==> config.mk <==
export PLATFORM = asap7
export DESIGN_NAME = arm_mult_seq
export DESIGN_NICKNAME = d
export VERILOG_FILES = /design/src/rtl/arm_mult_seq.sv
export SDC_FILE = /design/constraint.sdc
export NUM_CORES = 2
export LEC_CHECK = 0
export BUFFER_PORTS_ARGS = -buffer_cell BUFx2_ASAP7_75t_R
export CAP_MARGIN = 20
export CORE_MARGIN = 1.2
export CORE_UTILIZATION = 50
export CORNER = TC
export CTS_CLUSTER_DIAMETER = 15
export DETAILED_ROUTE_END_ITERATION = 10
export PLACE_DENSITY_LB_ADDON = 0.3
export SLEW_MARGIN = 40
export SYNTH_ARGS = -nofsm -noshare
export SYNTH_HDL_FRONTEND = slang
export SYNTH_SLANG_ARGS = --single-unit
==> constraint.sdc <==
# times in ps, capacitances in fF
create_clock -name clk -period 2710 [get_ports clk]
set_clock_uncertainty 15 [all_clocks]
set_input_delay 406.5 -clock clk [delete_from_list [all_inputs] [get_ports clk]]
set_output_delay 406.5 -clock clk [all_outputs]
set_load 1 [all_outputs]
==> src/rtl/arm_mult_seq.sv <==
// Iterative MUL/MLA/xMULL/xMLAL unit: consumes BITS_PER_CYC multiplier bits per cycle,
// with optional early termination, cpu_en stall and synchronous abort.
module arm_mult_seq #(
  parameter int DATA_W       = 32,
  parameter int BITS_PER_CYC = 8,
  parameter bit EARLY_TERM   = 1'b1
) (
  input  logic              clk,
  input  logic              rst,
  input  logic              cpu_en,
  input  logic              start,
  input  logic              op_long,
  input  logic              op_signed,
  input  logic              op_acc,
  input  logic [DATA_W-1:0] rm,
  input  logic [DATA_W-1:0] rs,
  input  logic [DATA_W-1:0] acc_hi,
  input  logic [DATA_W-1:0] acc_lo,
  input  logic              abort,
  output logic              busy,
  output logic              done,
  output logic [DATA_W-1:0] res_hi,
  output logic [DATA_W-1:0] res_lo,
  output logic              flag_n,
  output logic              flag_z
);

  localparam int N_ITER = DATA_W / BITS_PER_CYC;
  localparam int IDX_W  = (N_ITER > 1) ? $clog2(N_ITER) : 1;
  localparam int P_W    = 2 * DATA_W;

  typedef enum logic [1:0] {IDLE, RUN, DONE} state_t;

  state_t            state;
  logic [P_W-1:0]    mcand;
  logic [P_W-1:0]    sum;
  logic [DATA_W-1:0] mplier;
  logic [IDX_W-1:0]  idx;
  logic              op_long_q;
  logic              sgn_q;

  logic              fill;
  logic [DATA_W:0]   shifted;
  logic [DATA_W-1:0] rest;
  logic [P_W-1:0]    partial;
  logic [P_W-1:0]    correction;
  logic [P_W-1:0]    next_sum;
  logic              last;

  // The multiplier shifts right each step with sign fill in signed-long mode; on the last
  // step a negative multiplier's upper weight is removed by subtracting mcand << B.
  always_comb begin
    fill       = sgn_q & mplier[DATA_W-1];
    shifted    = $signed({fill, mplier}) >>> BITS_PER_CYC;
    rest       = shifted[DATA_W-1:0];
    partial    = mcand * {{(P_W-BITS_PER_CYC){1'b0}}, mplier[BITS_PER_CYC-1:0]};
    correction = '0;
    last       = (idx == IDX_W'(N_ITER - 1)) ||
                 (EARLY_TERM && ((rest == '0) || (sgn_q && (rest == '1))));
    if (last && fill) begin
      correction = mcand << BITS_PER_CYC;
    end
    next_sum   = sum + partial - correction;
  end

  always_ff @(posedge clk or negedge rst) begin
    if (!rst) begin
      state     <= IDLE;
      busy      <= 1'b0;
      done      <= 1'b0;
      res_hi    <= '0;
      res_lo    <= '0;
      flag_n    <= 1'b0;
      flag_z    <= 1'b0;
      mcand     <= '0;
      sum       <= '0;
      mplier    <= '0;
      idx       <= '0;
      op_long_q <= 1'b0;
      sgn_q     <= 1'b0;
    end else if (abort) begin
      state <= IDLE;
      busy  <= 1'b0;
      done  <= 1'b0;
    end else begin
      case (state)
        IDLE, DONE: begin
          done <= 1'b0;
          if (start) begin
            state     <= RUN;
            busy      <= 1'b1;
            mcand     <= (op_signed && op_long) ? {{DATA_W{rm[DATA_W-1]}}, rm}
                                                : {{DATA_W{1'b0}}, rm};
            mplier    <= rs;
            idx       <= '0;
            op_long_q <= op_long;
            sgn_q     <= op_signed & op_long;
            sum       <= !op_acc ? '0
                       : (op_long ? {acc_hi, acc_lo} : {{DATA_W{1'b0}}, acc_lo});
          end else begin
            state <= IDLE;
          end
        end
        RUN: begin
          if (cpu_en) begin
            if (last) begin
              state <= DONE;
              busy  <= 1'b0;
              done  <= 1'b1;
              if (op_long_q) begin
                res_hi <= next_sum[P_W-1:DATA_W];
                res_lo <= next_sum[DATA_W-1:0];
                flag_n <= next_sum[P_W-1];
                flag_z <= (next_sum == '0);
              end else begin
                res_hi <= '0;
                res_lo <= next_sum[DATA_W-1:0];
                flag_n <= next_sum[DATA_W-1];
                flag_z <= (next_sum[DATA_W-1:0] == '0);
              end
            end else begin
              idx    <= idx + 1'b1;
              sum    <= next_sum;
              mcand  <= mcand << BITS_PER_CYC;
              mplier <= rest;
            end
          end
        end
        default: state <= IDLE;
      endcase
    end
  end

endmodule

==> impl_results.md <==
* Hold Violations, Final at 0
* # H-tree levels at 1
* Setup ws final at 1472 ps
* Overflow after GRT at 0
* Post-DP HPWL at ~8400 µm
* Slowest CP cell: FAx1
* Pre-CTS WS at between 1000 and 1500 ps
* Overall Global Routing Usage at 12.4%
* Buffers on Ports at 203
* CTS tree: built
* Clock root buffer: BUFx8
* Max-cap violations at 0
* Die Span Y at 32.1 µm
* Post-Synthesis Cell Area at 442 µm²
* Post-CTS Setup Bufs at 0
* Clock Path Buffers at 3
* Sink Count at 234
* Worst Path Arrival at roughly 1300 ps
* Area occupied by multi-input gates at between 200 and 300 µm²
* Fraction of final layout cells sized beyond drive strength 1 at between 20 and 25%
* Warnings, synthesis at 1
* Area of the core at approximately 870 µm²
* Gp weighted congestion at a little over 0.6
* Largest net degree at the start of global routing at 94
* Slew headroom at roughly 36%
* CTS clk-pin slew, worst paths at around 17 ps
* Final Net Count at ~4700
* Mapped Cells at 3807
* WL final at 10600 µm
* Minimum clock period at ~1200 ps
* RSZ-0062 raised after global routing: no
* Ys flop type: DFFASRHQNx1
* Final Setup Violations at 0
* Max Slew Vio Count at 0
* Hold Buf Count CTS at 0
* Via count at ~32000
* Slew @ Worst Pin at just over 200 ps
* Synth cell types at just over 40
* Fraction of registers with async set/reset at 100%
* Die area at a little over 1000 µm²
* P&R area growth vs syn at 8.14%
* Resize count post-CTS at 0
* Iteration-0 DRC Markers at 773
* Post-route clock period utilization at a little under half
* FP Rows at 109
* Critical Path Max Stage Delay at 136 ps
* Post-route DRC at 0
* Sequential cell area at ~90 µm²
* Crit-path max FO at between 50 and 60
* Via/cell ratio at ~7.3
* Critical Path Start Type: flop
* WHS at 42.3 ps
* Critical Path End Type: flop
* DR WL/cell at roughly 2.4 µm
* Seq/Total Area, Yosys at around a fifth
* Antenna-violating nets left at 0
* Cts bufs inserted at 16
* Fmax at between 800 and 900 MHz
* Worst skew pair latency at 93 ps
* Initial Util at about half
* Syn Area/Cell at 0.116 µm²
* Width of the die at 32.1 µm
* FILL cells at about 4800
* WS Path Type: reg -> reg
* Setup TNS at 0 ps
* Flops & latches, synth at between 200 and 250
* First-pass GRT wire length at around 16000 µm
* Status: finished, final reports clean
* Vias in the first global route at about 30000
* Initial DRT Pass Iterations at 6
* # diodes at 0
* Worst EP required at between 2000 and 3000 ps
* Worst Hold Class: reg -> reg
* I/O pin count at approximately 200
cell type report:
cell class                      count  area share (%)
Clock buffer                       24            1.29
Clock inverter                      4           0.122
Inverter                         1017            9.31
Multi-Input combinational cell   2332            61.2
Sequential cell                   234            18.6
Tap cell                          273            1.67
Tie cell                          234            2.14
Timing Repair Buffer              265            5.73
registers in the layout, indices dropped and copies added, names as in the netlist, 2 cells and up:
signal / count
state: 2
sum: 64
res_hi: 32
idx: 2
mcand: 64
res_lo: 32
mplier: 32
cells in the mapped netlist, types with 2 or more instances:
master,number,area share (%)
INVx1,1017,10
NOR2x1,493,9.8
FAx1,463,21
DFFASRHQNx1,234,20
BUFx2,222,3.7
NAND2x1,164,3.2
OA211x2,120,3.2
OA21x2,120,2.8
OR3x1,117,2.3
XOR2x2,87,3.2
AO21x1,85,1.7
AOI21x1,83,2.2
OR2x2,83,1.6
XNOR2x2,82,3.0
AND3x1,71,1.4
AND2x2,61,1.2
MAJx2,57,1.7
AND4x1,41,0.95
AO221x1,39,1.3
OAI21x1,30,0.79
AO22x1,21,0.62
OAI22x1,17,0.56
OR4x1,17,0.39
AND5x1,15,0.40
OA31x2,12,0.59
OA22x2,10,0.33
NAND3x1,9,0.33
AOI22x1,6,0.20
AO32x1,5,0.13
AOI221x1,5,0.23
NOR3x1,4,0.15
OR5x1,4,0.11
AOI211x1,3,0.12
AO31x2,2,0.11
OA222x2,2,0.079
placed cells by master, fill, tap and decap left out, types with 83 or more instances in the layout:
master       Yosys  routed
AOI21x1         83      83
XOR2x2          87      87
OR2x2           83      83
DFFASRHQNx1    234     234
NAND2x1        164     164
TIEHIx1          1     234
INVx1         1017    1016
OR3x1          117     117
FAx1           463     463
NOR2x1         493     493
BUFx2          222     208
AO21x1          85      85
OA21x2         120     120
OA211x2        120     120
cell families (layout without fill, tap and decap cells):
family / after synthesis / after routing / share of synthesized area (%)
buf+inv: 1240 / 1310 / 13.8
simple gates: 1079 / 1079 / 21.9
compound gates: 564 / 564 / 15.0
fa+ha+maj: 520 / 520 / 23.1
flops: 234 / 234 / 20.1
xor+xnor: 169 / 169 / 6.13
other cells: 1 / 234 / 0.00990
worst paths after layout:
kind | endpoint | cells past startpoint | start | slack [ps]
max | flag_z | 28 | mplier[19] | 1472
min | res_hi[1] | 1 | res_hi[1] | 42
max reg2reg | flag_z | 28 | mplier[19] | 1472
min reg2reg | res_hi[1] | 1 | res_hi[1] | 42
max in group asynchronous | done | 4 | rst | 2196
min in group asynchronous | mcand[54] | 1 | rst | 291
through the flow:
step                cells  utilization, %  instance area [µm²]
CTS                  4365            54.1                  472
finish               4383            54.8                  478
detailed placement   4337            53.3                  465
floorplan            4040               -                  452
global placement     4315            52.8                  461
global route         4383            54.8                  478
metal layers:
metal	vias up	wire length, µm	global-route usage, %
M7	-	0	0
M2	18573	3380	27.3
M4	217	1100	2.35
M6	0	5	0
M3	2097	5850	28.1
M5	2	309	2.19
M1	10913	-	-
worst max-delay path, delay by kind of cell (launching register included):
kind	cells	cell delay [ps]
simple gates	9	342
fa+ha+maj	5	322
compound gates	6	190
buf+inv	6	153
xor+xnor	2	109
flops	1	73
Power is not shown: default switching activity piles up to over one toggle a cycle in this logic, so the estimate is an artifact.
